$ cat config.mk
export PLATFORM = ihp-sg13g2
export DESIGN_NAME = axil_arbiter_priority_wr_flat
export DESIGN_NICKNAME = d
export VERILOG_FILES = /design/src/rtl/axil_interconnect_pkg.sv /design/src/rtl/axil_arbiter_priority_wr_if.sv /design/src/rtl/axil_priority_encoder.sv /design/src/rtl/axil_arbiter_priority_wr.sv /design/src/flat_wrapper.sv
export SDC_FILE = /design/constraint.sdc
export NUM_CORES = 1
export LEC_CHECK = 0
export BUFFER_PORTS_ARGS = -buffer_cell sg13g2_buf_4
export CAP_MARGIN = 30
export CORE_UTILIZATION = 45
export DETAILED_ROUTE_END_ITERATION = 12
export PLACE_DENSITY_LB_ADDON = 0.05
export SLEW_MARGIN = 20
export SYNTH_ARGS = -nofsm -noshare
export SYNTH_HDL_FRONTEND = slang
export SYNTH_SLANG_ARGS = --single-unit
export TNS_END_PERCENT = 50
$ cat constraint.sdc
create_clock -name aclk -period 1.92 [get_ports aclk]
set_clock_uncertainty 0.15 [all_clocks]
set_input_delay 0.384 -clock aclk [delete_from_list [all_inputs] [get_ports aclk]]
set_output_delay 0.384 -clock aclk [all_outputs]
set_load 0.01 [all_outputs]
$ cat src/rtl/axil_interconnect_pkg.sv
// Shared types for the AXI-Lite priority interconnect arbiters.
package axil_interconnect_pkg;

  typedef enum logic [1:0] {
    IDLE = 2'd0,
    DATA = 2'd1,
    RESP = 2'd2
  } wr_arb_state_t;

  typedef enum logic [1:0] {
    RD_IDLE = 2'd0,
    RD_ADDR = 2'd1,
    RD_DATA = 2'd2
  } rd_arb_state_t;

endpackage

$ cat src/rtl/axil_arbiter_priority_wr_if.sv
// Request/handshake/grant bundle between the write arbiter and the write-path muxes.
interface axil_arbiter_priority_wr_if #(
  parameter int unsigned NUMBER_MASTER = 20
);
  localparam int unsigned IDX_W = $clog2(NUMBER_MASTER);

  logic [NUMBER_MASTER-1:0] request_wr;
  logic [NUMBER_MASTER-1:0] m_axil_awvalid;
  logic [NUMBER_MASTER-1:0] m_axil_wvalid;
  logic [NUMBER_MASTER-1:0] m_axil_bready;
  logic                     s_axil_awready;
  logic                     s_axil_wready;
  logic                     s_axil_bvalid;
  logic [NUMBER_MASTER-1:0] grant_wr;
  logic [IDX_W-1:0]         grant_wr_idx;
  logic                     aw_en;
  logic                     w_en;
  logic                     b_en;

  // Arbiter side.
  modport slave (
    input  request_wr, m_axil_awvalid, m_axil_wvalid, m_axil_bready,
    input  s_axil_awready, s_axil_wready, s_axil_bvalid,
    output grant_wr, grant_wr_idx, aw_en, w_en, b_en
  );

  // Requester / fabric side.
  modport master (
    output request_wr, m_axil_awvalid, m_axil_wvalid, m_axil_bready,
    output s_axil_awready, s_axil_wready, s_axil_bvalid,
    input  grant_wr, grant_wr_idx, aw_en, w_en, b_en
  );

endinterface

$ cat src/rtl/axil_priority_encoder.sv
// Lowest-index-wins priority encoder: one-hot grant plus encoded index (both 0 when no request).
module axil_priority_encoder #(
  parameter int unsigned N = 4
) (
  input  logic [N-1:0]         i_req,
  output logic [N-1:0]         o_grant,
  output logic [$clog2(N)-1:0] o_idx
);
  localparam int unsigned IDX_W = $clog2(N);

  always_comb begin
    o_grant = '0;
    o_idx   = '0;
    // Scan high to low so the lowest set bit is the last one written.
    for (int i = int'(N) - 1; i >= 0; i--) begin
      if (i_req[i]) begin
        o_grant    = '0;
        o_grant[i] = 1'b1;
        o_idx      = IDX_W'(i);
      end
    end
  end

endmodule

$ cat src/rtl/axil_arbiter_priority_wr.sv
// Fixed-priority AXI-Lite write arbiter: holds one master from AW/W through the B handshake.
module axil_arbiter_priority_wr
  import axil_interconnect_pkg::*;
#(
  parameter int unsigned NUMBER_MASTER = 20
) (
  input logic                       aclk,
  input logic                       aresetn,
  axil_arbiter_priority_wr_if.slave bus
);
  localparam int unsigned IDX_W = $clog2(NUMBER_MASTER);

  wr_arb_state_t            r_state, w_state_d;
  logic [NUMBER_MASTER-1:0] r_grant, w_grant_d, w_next_grant;
  logic [IDX_W-1:0]         r_idx, w_idx_d, w_next_idx;
  logic                     r_aw_done, w_aw_done_d, r_w_done, w_w_done_d;
  logic                     w_aw_en, w_w_en, w_b_en, w_aw_hs, w_w_hs;

  axil_priority_encoder #(
    .N (NUMBER_MASTER)
  ) u_enc (
    .i_req   (bus.request_wr),
    .o_grant (w_next_grant),
    .o_idx   (w_next_idx)
  );

  always_ff @(posedge aclk) begin
    if (!aresetn) begin
      r_state   <= IDLE;
      r_grant   <= '0;
      r_idx     <= '0;
      r_aw_done <= 1'b0;
      r_w_done  <= 1'b0;
    end else begin
      r_state   <= w_state_d;
      r_grant   <= w_grant_d;
      r_idx     <= w_idx_d;
      r_aw_done <= w_aw_done_d;
      r_w_done  <= w_w_done_d;
    end
  end

  always_comb begin
    w_state_d   = r_state;
    w_grant_d   = r_grant;
    w_idx_d     = r_idx;
    w_aw_done_d = r_aw_done;
    w_w_done_d  = r_w_done;
    w_aw_en     = 1'b0;
    w_w_en      = 1'b0;
    w_b_en      = 1'b0;
    w_aw_hs     = 1'b0;
    w_w_hs      = 1'b0;
    unique case (r_state)
      IDLE: begin
        if (|bus.request_wr) begin
          w_state_d   = DATA;
          w_grant_d   = w_next_grant;
          w_idx_d     = w_next_idx;
          w_aw_done_d = 1'b0;
          w_w_done_d  = 1'b0;
        end
      end
      DATA: begin
        // Each channel closes once done so the master cannot issue a second beat.
        w_aw_en = !r_aw_done;
        w_w_en  = !r_w_done;
        w_aw_hs = w_aw_en & bus.m_axil_awvalid[r_idx] & bus.s_axil_awready;
        w_w_hs  = w_w_en & bus.m_axil_wvalid[r_idx] & bus.s_axil_wready;
        if (w_aw_hs) w_aw_done_d = 1'b1;
        if (w_w_hs)  w_w_done_d  = 1'b1;
        if ((r_aw_done | w_aw_hs) & (r_w_done | w_w_hs)) w_state_d = RESP;
      end
      RESP: begin
        w_b_en = 1'b1;
        if (bus.s_axil_bvalid & bus.m_axil_bready[r_idx]) begin
          w_state_d   = IDLE;
          w_grant_d   = '0;
          w_idx_d     = '0;
          w_aw_done_d = 1'b0;
          w_w_done_d  = 1'b0;
        end
      end
      default: w_state_d = IDLE;
    endcase
  end

  assign bus.grant_wr     = r_grant;
  assign bus.grant_wr_idx = r_idx;
  assign bus.aw_en        = w_aw_en;
  assign bus.w_en         = w_w_en;
  assign bus.b_en         = w_b_en;

  a_grant_onehot0: assert property (@(posedge aclk) disable iff (!aresetn)
    $onehot0(r_grant));
  a_grant_matches_idx: assert property (@(posedge aclk) disable iff (!aresetn)
    (r_state != IDLE) |-> r_grant[r_idx]);
  a_enables_exclusive: assert property (@(posedge aclk) disable iff (!aresetn)
    !(w_b_en & (w_aw_en | w_w_en)));

endmodule

$ cat src/flat_wrapper.sv
// flat-port wrapper written by rule: the top's interface ports become plain ports
module axil_arbiter_priority_wr_flat import axil_interconnect_pkg::*;
#(
  parameter int unsigned NUMBER_MASTER = 20
)
  (aclk, aresetn, bus_request_wr, bus_m_axil_awvalid, bus_m_axil_wvalid, bus_m_axil_bready, bus_s_axil_awready, bus_s_axil_wready, bus_s_axil_bvalid, bus_grant_wr, bus_grant_wr_idx, bus_aw_en, bus_w_en, bus_b_en);
  axil_arbiter_priority_wr_if #(.NUMBER_MASTER(NUMBER_MASTER)) bus_i ();
  input logic aclk;
  input logic aresetn;
  input wire logic [$bits(bus_i.request_wr)-1:0] bus_request_wr;
  input wire logic [$bits(bus_i.m_axil_awvalid)-1:0] bus_m_axil_awvalid;
  input wire logic [$bits(bus_i.m_axil_wvalid)-1:0] bus_m_axil_wvalid;
  input wire logic [$bits(bus_i.m_axil_bready)-1:0] bus_m_axil_bready;
  input wire logic [$bits(bus_i.s_axil_awready)-1:0] bus_s_axil_awready;
  input wire logic [$bits(bus_i.s_axil_wready)-1:0] bus_s_axil_wready;
  input wire logic [$bits(bus_i.s_axil_bvalid)-1:0] bus_s_axil_bvalid;
  output wire logic [$bits(bus_i.grant_wr)-1:0] bus_grant_wr;
  output wire logic [$bits(bus_i.grant_wr_idx)-1:0] bus_grant_wr_idx;
  output wire logic [$bits(bus_i.aw_en)-1:0] bus_aw_en;
  output wire logic [$bits(bus_i.w_en)-1:0] bus_w_en;
  output wire logic [$bits(bus_i.b_en)-1:0] bus_b_en;
  assign bus_i.request_wr = bus_request_wr;
  assign bus_i.m_axil_awvalid = bus_m_axil_awvalid;
  assign bus_i.m_axil_wvalid = bus_m_axil_wvalid;
  assign bus_i.m_axil_bready = bus_m_axil_bready;
  assign bus_i.s_axil_awready = bus_s_axil_awready;
  assign bus_i.s_axil_wready = bus_s_axil_wready;
  assign bus_i.s_axil_bvalid = bus_s_axil_bvalid;
  assign bus_grant_wr = bus_i.grant_wr;
  assign bus_grant_wr_idx = bus_i.grant_wr_idx;
  assign bus_aw_en = bus_i.aw_en;
  assign bus_w_en = bus_i.w_en;
  assign bus_b_en = bus_i.b_en;
  axil_arbiter_priority_wr #(.NUMBER_MASTER(NUMBER_MASTER)) u_core (.aclk(aclk), .aresetn(aresetn), .bus(bus_i));
endmodule
; ---- Word-level counts from Yosys, hierarchy flattened
; Index checks and enable logic that the tools add are counted.
[totals]
mem_count = 0
mem_bits_ro = 0
input_bits = 85
ram_bits = 0
latchBits = 0
reg_bits = 29
[classes]
add_sub_neg = 0
bitwise_logic = 8
shift = 0
n_lt_le_gt_ge = 1
eq_ne = 7
n_mux = 65
n_div = 0
multipliers = 0
n_reduce_logical = 10
[ops]
columns = operator, n
row1 = 2-to-1 mux 20 bit, 22
row2 = 2-to-1 mux 5 bit, 22
row3 = one-hot mux 20 bit (2 select lines), 1
row4 = OR reduction 20 bit, 1
row5 = binary-select mux 1 bit (select 5 bit), 3
row6 = 2-to-1 mux 1 bit, 10
row7 = "inequality test 2 x 1 -> 1 bit, second input constant", 5
row8 = one-hot mux 5 bit (2 select lines), 1
row9 = AND reduction 4 bit, 2
row10 = AND 1 bit, 6
row11 = "< comparator 5 x 6 -> 1 bit, second input constant", 1
row12 = 2-to-1 mux 2 bit, 3
row13 = one-hot mux 1 bit (3 select lines), 2
row14 = one-hot mux 2 bit (3 select lines), 1
row15 = AND reduction 3 bit, 2
row16 = nonzero test 3 bit, 1
row17 = "== test 2 x 1 -> 1 bit, second input constant", 1
row18 = "== test 2 bit, second input constant", 1
row19 = logical NOT 1 bit, 2
row20 = logical NOT 2 bit, 1
row21 = bitwise OR 1 bit, 2
row22 = nonzero test 2 bit, 1

; ---- Depth between registers and ports, before layout
; Gate-level depths: netlist of the first run.
[logic_depth]
ltp_word = 22
ltp_mapped = 9

; ---- By module
; Synthesis of the first run repeated with hierarchy kept, for this count alone.
[unflattened]
hier_cells = 283
area_unflattened_um2 = 4098.7
[modules_own_cells]
columns = module, area_per_inst_um2, seq_area_each_um2, cells_each, n_inst
row1 = axil_arbiter_priority_wr, 3391.1, 1420.7, 207, 1
row2 = axil_priority_encoder, 707.6, 0.0, 76, 1

; ---- Worst setup path before layout of the first run
; Ideal clock, no wire load.
[synth_timing]
path_kind = input-to-reg
start = input bus_m_axil_bready[10]
end = register u_core.r_idx[0] (netlist: u_core.bus.grant_wr_idx[0])
required_time_ns = 1.648
t_arrival_ns = 1.255
setup_slack_ns = 0.393
path_buffers = 2
stages = 8
path_cell_list = mux4_1 > mux2_1 > nand3_1 > and4_1 > nor3_2 > buf_8 > buf_16 > mux2_1
[synth_between]
elab_chain_len = 5
[synth_lines]
columns = item, line_no
row1 = start: declaration, flat_wrapper.sv:13  ; input wire logic [$bits(bus_i.m_axil_bready)-1:0] bus_m_axil_bready;
row2 = binary-select mux 1 bit (select 5 bit), axil_arbiter_priority_wr.sv:76  ; if (bus.s_axil_bvalid & bus.m_axil_bready[r_idx]) begin
row3 = 2-to-1 mux 1 bit (implied by the code), axil_arbiter_priority_wr.sv:76
row4 = AND 1 bit, axil_arbiter_priority_wr.sv:76
row5 = inequality test 2 x 1 -> 1 bit (no source line), -
row6 = AND reduction 3 bit (no source line), -
row7 = end signal: assignment, axil_arbiter_priority_wr.sv:37  ; r_idx <= w_idx_d;
row8 = end: declaration, axil_arbiter_priority_wr.sv:15  ; logic [IDX_W-1:0] r_idx, w_idx_d, w_next_idx;
; No other way between the ends. The select of a mux whose other input is x is not followed.
; A chain may end at the register's enable or synchronous reset.

; ---- Worst setup path after layout of the first run
[layout_timing]
start = register u_core.r_idx[0] (netlist: u_core.bus.grant_wr_idx[0])
end = register u_core.r_grant[2] (netlist: u_core.bus.grant_wr[2])
[layout_between]
elab_chain_len = 5
[layout_lines]
columns = item, line_no
row1 = binary-select mux 1 bit (select 5 bit), axil_arbiter_priority_wr.sv:76
row2 = 2-to-1 mux 1 bit (implied by the code), axil_arbiter_priority_wr.sv:76
row3 = AND 1 bit, axil_arbiter_priority_wr.sv:76
row4 = inequality test 2 x 1 -> 1 bit (no source line), -
row5 = AND reduction 3 bit (no source line), -
row6 = end signal: assignment, axil_arbiter_priority_wr.sv:36  ; r_grant <= w_grant_d;
row7 = end: declaration, axil_arbiter_priority_wr.sv:14  ; logic [NUMBER_MASTER-1:0] r_grant, w_grant_d, w_next_grant;
; No other way between the ends. The select of a mux whose other input is x is not followed.

==> impl_metrics.json, run 1 <==
{
  "antenna_cells_inserted": 0,
  "final_cell_mix": "sg13g2_buf_4 (121), sg13g2_mux2_1 (31), sg13g2_and2_1 (30)",
  "crit_path_from": "u_core.bus.grant_wr_idx[0]",
  "num_rows": 25,
  "hold_start": "u_core.r_aw_done",
  "dr_total_vias": 2196,
  "place.detailed.hpwl_um": 9150,
  "timing.hold.worst.class": "reg -> reg",
  "grt_first_pass_wirelength_um": 16500,
  "finalCritPeriodShare_pct": 90.3,
  "grt_antenna_before_repair": 0,
  "worst-path-max-fanout": 6,
  "worst_slew_margin_rel_pct": 86.5,
  "floorplan.initialDensity_pct": 46.3,
  "cts_setup_buffers": 0,
  "timing.final.hold_violations": 0,
  "run_status": "completed",
  "ys.warnings.count": 1,
  "fraction_of_final_layout_cells_with_drive_strength_greater_than_1_pct": 32.2,
  "wl_metal4_um": 121,
  "globalplace.congestion": 0.495,
  "required_time_reported_for_the_critical_path_endpoint_ps": 1870,
  "port_buffers": 112,
  "cts_hold_buf": 0,
  "routed_wl_um": 10600,
  "pwr_density_cell_mw_per_mm2": 306,
  "leading_cell_type_in_the_layout_fill_and_taps_excluded": "sg13g2_buf_4",
  "route.antenna.remaining_nets": 0,
  "drv.max_cap_violation_count": 0,
  "critical_path.startpoint_type": "flip-flop",
  "globalRouteTotalUtil_pct": 8.66,
  "clock_tree_root": "sg13g2_buf_4",
  "r2r-start": "u_core.bus.grant_wr_idx[0]",
  "shortest_clock_period_the_worst_path_allows_after_layout_ps": 1730,
  "dieHeight_um": 132,
  "vdd_drop_max_mv": 2.87,
  "setup_repair_after_global_routing_missed_its_margin": "false",
  "route.detailed.wl_per_inst_um": 26.4,
  "timing.setup.tns_ps": 0,
  "total_overflow_reported_by_the_global_router": 0,
  "arrival_ps": 1680,
  "htree_num_levels": 3,
  "cts_buffers": 9,
  "top_layer": "Metal4",
  "p_total_mw": 1.84,
  "cts.clk_slew.worst_paths_ps": 40,
  "pin_count": 113,
  "routed-wl-metal3_um": 4190,
  "fanout_violations": 0,
  "worst_skew_pair.late_latency_ps": 220,
  "grt_max_degree": 9,
  "max-clock-path-buffers": 2,
  "floorplan.tapcells": 0,
  "vias_in_the_first_global_route": 2442,
  "cts_tree": "built",
  "postSynthRegisterBits": 29,
  "avgViaCountPerCell": 5.48,
  "metal2Wirelength_um": 6260,
  "count_of_filler_cells_inserted_in_the_layout": 483,
  "maxClockFrequency_mhz": 577,
  "remaining_drc_errors": 0,
  "seq_area_frac_synth_pct": 33.7,
  "final_stage_net_count": 485,
  "clock_sink_count": 29,
  "ys.flop_type": "sg13g2_dfrbpq_1",
  "fp.dieArea_mm2": 0.0174,
  "netlist-cell-type-count": 30,
  "drt_first_iter_violations": 149,
  "static-leakage-power_nw": 238,
  "synth.cell_area_mm2": 0.00422,
  "first_pass_iters": 4,
  "fin_max_slew_vios": 0,
  "timing.setup.critical_path_class": "reg -> reg",
  "ctsResizeCount": 0,
  "setup_viol": 0,
  "placeableCoreArea_mm2": 0.00912,
  "die_w_um": 132,
  "setup.worst_path.end_class": "flip-flop",
  "least_margin_pin_slew_ps": 340,
  "synth_area_per_cell_um2": 17.2,
  "layout-area-overhead-vs-synth_pct": 42.5,
  "post_synth_inst_count": 245,
  "setup.reg_to_reg.worst_slack_ps": 190
}
[critical path: stages (launching register included)]
cell and delay, ps:
sg13g2_dfrbpq_1 270, sg13g2_buf_1 200, sg13g2_inv_1 90, sg13g2_nand4_1 50
sg13g2_nand4_1 110, sg13g2_and4_1 150, sg13g2_nor3_2 200, sg13g2_buf_1 210
sg13g2_mux2_1 190
[per-stage QoR]
step                utilization [%]  setup slack [ps]  instance area [um^2]  hold WS, ps  instances
global route                   66.0              47.0                  6010          168        401
detailed placement             64.3               107                  5870          134        389
global placement               64.3               148                  5870          134        389
CTS                            66.0               178                  6010          146        401
floorplan                         -               393                  4420          115        273
finish                         66.0               187                  6010          146        401
[Yosys cell counts, drive strengths merged (3+ instances only)]
library cell,count,area share [%]
nand3,6,1.3
nand2b,9,1.9
nor2b,5,1.1
mux4,12,11
nor2,21,3.7
a21oi,8,1.7
buf,13,7.4
and2,30,6.5
dfrbpq,29,34
nand4,8,2.1
inv,12,1.5
nor4,11,3.1
mux2,31,13
or2,7,1.5
nor3,14,3.2
o21ai,5,1.1
a221oi,3,1.0
and3,5,1.5
nand2,10,1.7
[layer usage]
layer | vias up | global-route usage (%)
Metal1 | 1198 | -
Metal2 | 971 | 23.5
Metal3 | 27 | 12.5
Metal4 | 0 | 0
Metal5 | - | 0
[kinds of logic after synthesis]
kind of cell / share of synthesized area, %
AO/OA/AOI/OAI: 4.43
buffers and inverters: 8.99
flip-flops: 33.7
multiplexers: 24.2
other: 0.172
AND/OR/NAND/NOR: 28.6
[power by group]
part           switching [mW]  total, mW  internal, mW
logic                   0.240      0.615         0.375
registers              0.0261      0.896         0.870
clock network           0.155      0.331         0.176
total                   0.421       1.84          1.42
[layout make-up]
cell class,count,area [um^2],area share (%)
flip-flops and latches,29,1420,23.6
multi-input cells,190,2410,40.1
repair buffers,129,1760,29.2
tie cells,29,210,3.50
inverters,12,65.3,1.09
clock inverters,3,16.3,0.272
clock buffers,9,131,2.17
[sequential cells by signal, indices dropped and copies added, names as in the netlist]
signal and count:
u_core.bus.grant_wr 20, u_core.r_state 2, u_core.r_aw_done 1, u_core.r_w_done 1, u_core.bus.grant_wr_idx 5
[worst paths after layout]
path                                               end  cells past startpoint
worst max-delay path            u_core.bus.grant_wr[2]                      8
worst min-delay path                  u_core.r_aw_done                      2
worst max register to register  u_core.bus.grant_wr[2]                      8
worst min register to register        u_core.r_aw_done                      2
No activity file was read; power rests on OpenSTA's default activity.
==> run 2: changes to the inputs <==
- CORE_ASPECT_RATIO: default -> 1.1
- CORE_UTILIZATION: 45 -> 35
==> impl_metrics.json, run 2 (same netlist as run 1, synthesis figures left out) <==
{
  "setup_viol": 0,
  "port_buffers": 112,
  "vias_in_the_first_global_route": 2401,
  "worst-path-max-fanout": 8,
  "power.switching_fraction_pct": 22.9,
  "least_margin_pin_slew_ps": 304,
  "drt_first_iter_violations": 92,
  "placed_area_mm2": 0.00591,
  "clock_tree_root": "sg13g2_buf_4",
  "cp_top_family": "buffers and inverters",
  "shortest_clock_period_the_worst_path_allows_after_layout_ps": 1680,
  "first_pass_iters": 4,
  "cts_hold_buf": 0,
  "finalHoldWorstSlack_ps": 145,
  "timing.setup.tns_ps": 0,
  "p_clk_share_pct": 17.6,
  "vdd_drop_max_mv": 4.12,
  "arrival_ps": 1640,
  "pin_count": 113,
  "grt_antenna_before_repair": 0,
  "timing.setup.critical_path_class": "reg -> reg",
  "fanout_violations": 0,
  "fraction_of_final_layout_cells_with_drive_strength_greater_than_1_pct": 33.1,
  "grt_max_degree": 9,
  "share_comb_of_total_power_pct": 34.4,
  "cts_tree": "built",
  "htree_num_levels": 3,
  "seq_area_mm2": 0.00142,
  "route.detailed.wl_per_inst_um": 26.2,
  "globalplace.congestion": 0.492,
  "antenna_cells_inserted": 0,
  "flip_flop_count_of_the_largest_register_after_layout": 20,
  "worst_skew_pair.late_latency_ps": 220,
  "required_time_reported_for_the_critical_path_endpoint_ps": 1880,
  "place.detailed.instances": 390,
  "post-route-cell-area_mm2": 0.00605,
  "crit_path_cell_trace": "buf_2 -> buf_4 -> nand4_1 -> nand4_1 -> and4_1 -> nor3_2 -> buf_1 -> mux2_1",
  "fin_max_slew_vios": 0,
  "grt_first_pass_wirelength_um": 16300,
  "cts.clk_slew.worst_paths_ps": 40,
  "setup.worst_path.end_class": "flip-flop",
  "timing.hold.worst.class": "reg -> reg",
  "dr_total_vias": 2170,
  "num_rows": 30,
  "total_overflow_reported_by_the_global_router": 0,
  "ctsResizeCount": 0,
  "layout-area-overhead-vs-synth_pct": 43.5,
  "finalCritPeriodShare_pct": 87.7,
  "finalCoreUtilization_pct": 51.2,
  "critical_path.most_common_cell": "sg13g2_nand4_1",
  "setup_repair_after_global_routing_missed_its_margin": "false",
  "avgViaCountPerCell": 5.40,
  "place.detailed.hpwl_um": 9140,
  "globalRouteTotalUtil_pct": 7.10,
  "drv.max_cap_violation_count": 0,
  "dieHeight_um": 150,
  "floorplan.initialDensity_pct": 35.7,
  "worst_path_largest_cell_delay_ps": 260,
  "final_cell_mix": "sg13g2_buf_4 (123), sg13g2_mux2_1 (31), sg13g2_and2_1 (30)",
  "crit_path_top_delay_cell": "sg13g2_dfrbpq_1",
  "timing.final.hold_violations": 0,
  "remaining_drc_errors": 0,
  "count_of_filler_cells_inserted_in_the_layout": 700,
  "critPathBufInv": 3,
  "internal_power_mw": 1.44,
  "multi_input_comb_area_mm2": 0.00241,
  "final_stage_net_count": 486,
  "maxClockFrequency_mhz": 594,
  "seqPwrFrac_pct": 47.9,
  "die_w_um": 140,
  "fp.dieArea_mm2": 0.0210,
  "clock_sink_count": 29,
  "max-clock-path-buffers": 2,
  "static-leakage-power_nw": 403,
  "critical_path.startpoint_type": "flip-flop",
  "route.antenna.remaining_nets": 0,
  "routed_wl_um": 10500,
  "run_status": "completed",
  "pwr_density_cell_mw_per_mm2": 309,
  "cts_setup_buffers": 0,
  "floorplan.tapcells": 0,
  "cts_buffers": 9,
  "total_switching_power_uw": 427,
  "leading_cell_type_in_the_layout_fill_and_taps_excluded": "sg13g2_buf_4",
  "worst_slew_margin_rel_pct": 87.9,
  "placeableCoreArea_mm2": 0.0118,
  "final_cells": 402
}
-- run 2: metrics by stage --
step	total power, mW	setup slack, ps
2_1_floorplan	1.41	393
3_3_place_gp	1.55	127
3_5_place_dp	1.55	116
4_1_cts	1.89	197
5_1_grt	1.97	86.2
6_report	1.87	235
-- run 2: power groups by stage --
stage / combinational, mW / clock, mW / sequential (mW)
2_1_floorplan: 0.516 / 0 / 0.898
6_report: 0.643 / 0.329 / 0.895
3_5_place_dp: 0.647 / 0 / 0.905
4_1_cts: 0.650 / 0.342 / 0.895
3_3_place_gp: 0.647 / 0 / 0.906
5_1_grt: 0.694 / 0.372 / 0.900
-- run 2: worst min-delay path: cells and delay by family (launching register included) --
kind	cells	cell delay [ps]
AOI/OAI and AO/OA	1	50
and+or+nand+nor	1	40
DFF	1	180
-- run 2: path summary, 6_finish.rpt --
check,startpoint,cells after the start,slack (ps),to
setup / recovery,u_core.bus.grant_wr_idx[2],8,240,u_core.bus.grant_wr_idx[3]
hold / removal,u_core.r_w_done,2,140,u_core.r_w_done
setup reg to reg,u_core.bus.grant_wr_idx[2],8,240,u_core.bus.grant_wr_idx[3]
hold reg to reg,u_core.r_w_done,2,140,u_core.r_w_done
-- run 2: area by class of cell --
class | count | area share, %
inverters | 12 | 1.08
tie cells | 29 | 3.48
multi-input cells | 190 | 39.8
clock buffers | 9 | 2.16
flip-flops and latches | 29 | 23.5
clock inverters | 3 | 0.270
repair buffers | 130 | 29.7
-- run 2: layer usage --
metal | GRT usage [%] | wire, um | up-vias
Metal3 | 11.6 | 4970 | 21
Metal5 | 0 | 3 | -
Metal1 | - | - | 1200
Metal4 | 0 | 105 | 2
Metal2 | 17.6 | 5460 | 947
==> run 3: changes to the inputs <==
- clock period: 1.92 -> 2.17 ns (I/O delays scaled with it)
==> impl_metrics.json, run 3 (same netlist as run 1, synthesis figures left out) <==
{
  "globalRouteTotalUtil_pct": 7.05,
  "grt_max_degree": 9,
  "routed_wl_um": 10400,
  "shortest_clock_period_the_worst_path_allows_after_layout_ps": 1840,
  "maxClockFrequency_mhz": 542,
  "pwr_density_cell_mw_per_mm2": 276,
  "timing.setup.tns_ps": 0,
  "drt_first_iter_violations": 102,
  "setup_repair_after_global_routing_missed_its_margin": "false",
  "timing.hold.worst.class": "reg -> reg",
  "dr_total_vias": 2130,
  "max-clock-path-buffers": 2,
  "vias_in_the_first_global_route": 2412,
  "run_status": "completed",
  "dieHeight_um": 150,
  "pin_count": 113,
  "final_cells": 400,
  "fin_max_slew_vios": 0,
  "first_pass_iters": 4,
  "worst_path_largest_cell_delay_ps": 270,
  "leading_cell_type_in_the_layout_fill_and_taps_excluded": "sg13g2_buf_4",
  "required_time_reported_for_the_critical_path_endpoint_ps": 2080,
  "cts_hold_buf": 0,
  "crit-reg2reg-capture": "u_core.r_state[0]",
  "worst_setup_path_endpoint": "u_core.r_state[0]",
  "cts_tree": "built",
  "critPathBufInv": 2,
  "finalCoreUtilization_pct": 51.1,
  "drv.max_cap_violation_count": 0,
  "setup_viol": 0,
  "critical_path.startpoint_type": "flip-flop",
  "ctsResizeCount": 0,
  "layout-area-overhead-vs-synth_pct": 43.1,
  "cp_top_family": "buffers and inverters",
  "finalHoldWorstSlack_ps": 149,
  "worst_skew_pair.late_latency_ps": 210,
  "timing.setup.critical_path_class": "reg -> reg",
  "worst_slew_margin_rel_pct": 88.1,
  "least_margin_pin_slew_ps": 299,
  "cts_buffers": 9,
  "worst-path-max-fanout": 8,
  "total_overflow_reported_by_the_global_router": 0,
  "port_buffers": 112,
  "wl_metal4_um": 63,
  "timing.final.hold_violations": 0,
  "avgViaCountPerCell": 5.33,
  "final_stage_net_count": 484,
  "clock_sink_count": 29,
  "route.detailed.wl_per_inst_um": 25.9,
  "p_total_mw": 1.66,
  "place.detailed.hpwl_um": 8970,
  "grt_first_pass_wirelength_um": 16300,
  "worst-path-stages": 8,
  "die_w_um": 140,
  "num_rows": 30,
  "cts.clk_slew.worst_paths_ps": 40,
  "fp.dieArea_mm2": 0.0210,
  "floorplan.tapcells": 0,
  "metal2Wirelength_um": 5440,
  "reg2reg_depth": 8,
  "antenna_cells_inserted": 0,
  "crit_path_cell_trace": "buf_1 -> buf_2 -> mux4_1 -> mux2_1 -> nand3_1 -> and3_1 -> a221oi_1 -> nor4_1",
  "vdd_drop_max_mv": 2.25,
  "r2r-start": "u_core.bus.grant_wr_idx[0]",
  "flip_flop_count_of_the_largest_register_after_layout": 20,
  "clock_tree_root": "sg13g2_buf_4",
  "htree_num_levels": 3,
  "cts_setup_buffers": 0,
  "static-leakage-power_nw": 404,
  "setup.worst_path.end_class": "flip-flop",
  "remaining_drc_errors": 0,
  "final_cell_mix": "sg13g2_buf_4 (121), sg13g2_mux2_1 (31), sg13g2_and2_1 (30)",
  "globalplace.congestion": 0.484,
  "route.antenna.remaining_nets": 0,
  "routed-wl-metal3_um": 4830,
  "fraction_of_final_layout_cells_with_drive_strength_greater_than_1_pct": 32.3,
  "place.detailed.instances": 388,
  "placeableCoreArea_mm2": 0.0118,
  "setup.reg_to_reg.worst_slack_ps": 330,
  "fanout_violations": 0,
  "grt_antenna_before_repair": 0,
  "arrival_ps": 1750,
  "crit_path_from": "u_core.bus.grant_wr_idx[0]",
  "crit_path_top_delay_cell": "sg13g2_dfrbpq_1",
  "floorplan.initialDensity_pct": 35.7,
  "finalCritPeriodShare_pct": 85.0
}
run 3: changes by cell type in the layout (fill, tap and decap cells not counted), sizes merged:
cell | before | now
buf | 139 | 137
run 3: routing by layer:
layer	part of all wire (%)	GRT usage [%]
Metal3	47	11.6
Metal5	0.41	0
Metal2	52	17.4
Metal4	0.61	0
run 3: area by class of cell:
type / count / area [um^2]
timing repair buffer: 128 / 1780
sequential: 29 / 1420
fill: 702 / 5780
clock buffer: 9 / 131
tie: 29 / 210
clock inverter: 3 / 16.3
multi-input combinational: 190 / 2410
inverter: 12 / 65.3
run 3: worst reg2reg max path: cells and delay by family, from the launching register on:
kind / cells / stage delay, ps
and+or+nand+nor: 3 / 350
AOI/OAI and AO/OA: 1 / 80
DFF: 1 / 270
buffers and inverters: 2 / 470
muxes: 2 / 380
run 3: per-stage QoR:
step	setup WS [ps]	instance area, um^2
after CTS	306	6030
after global routing	183	6030
after global placement	269	5890
after detailed placement	270	5890
after floorplan	593	4420
final	326	6030
run 3: worst min-delay path by stage:
stage / from / slack (ps) / endpoint / cells after the start
finish: u_core.r_aw_done / 150 / u_core.r_aw_done / 2
global route: u_core.r_aw_done / 160 / u_core.r_aw_done / 2
CTS: u_core.r_aw_done / 150 / u_core.r_aw_done / 2
detailed placement: u_core.r_aw_done / 140 / u_core.r_aw_done / 2
global placement: u_core.r_w_done / 140 / u_core.r_w_done / 2
floorplan: u_core.r_aw_done / 120 / u_core.r_aw_done / 2
run 3: power by group:
part / switching (mW) / internal [mW]
logic: 0.224 / 0.363
clock network: 0.132 / 0.155
registers: 0.0203 / 0.770
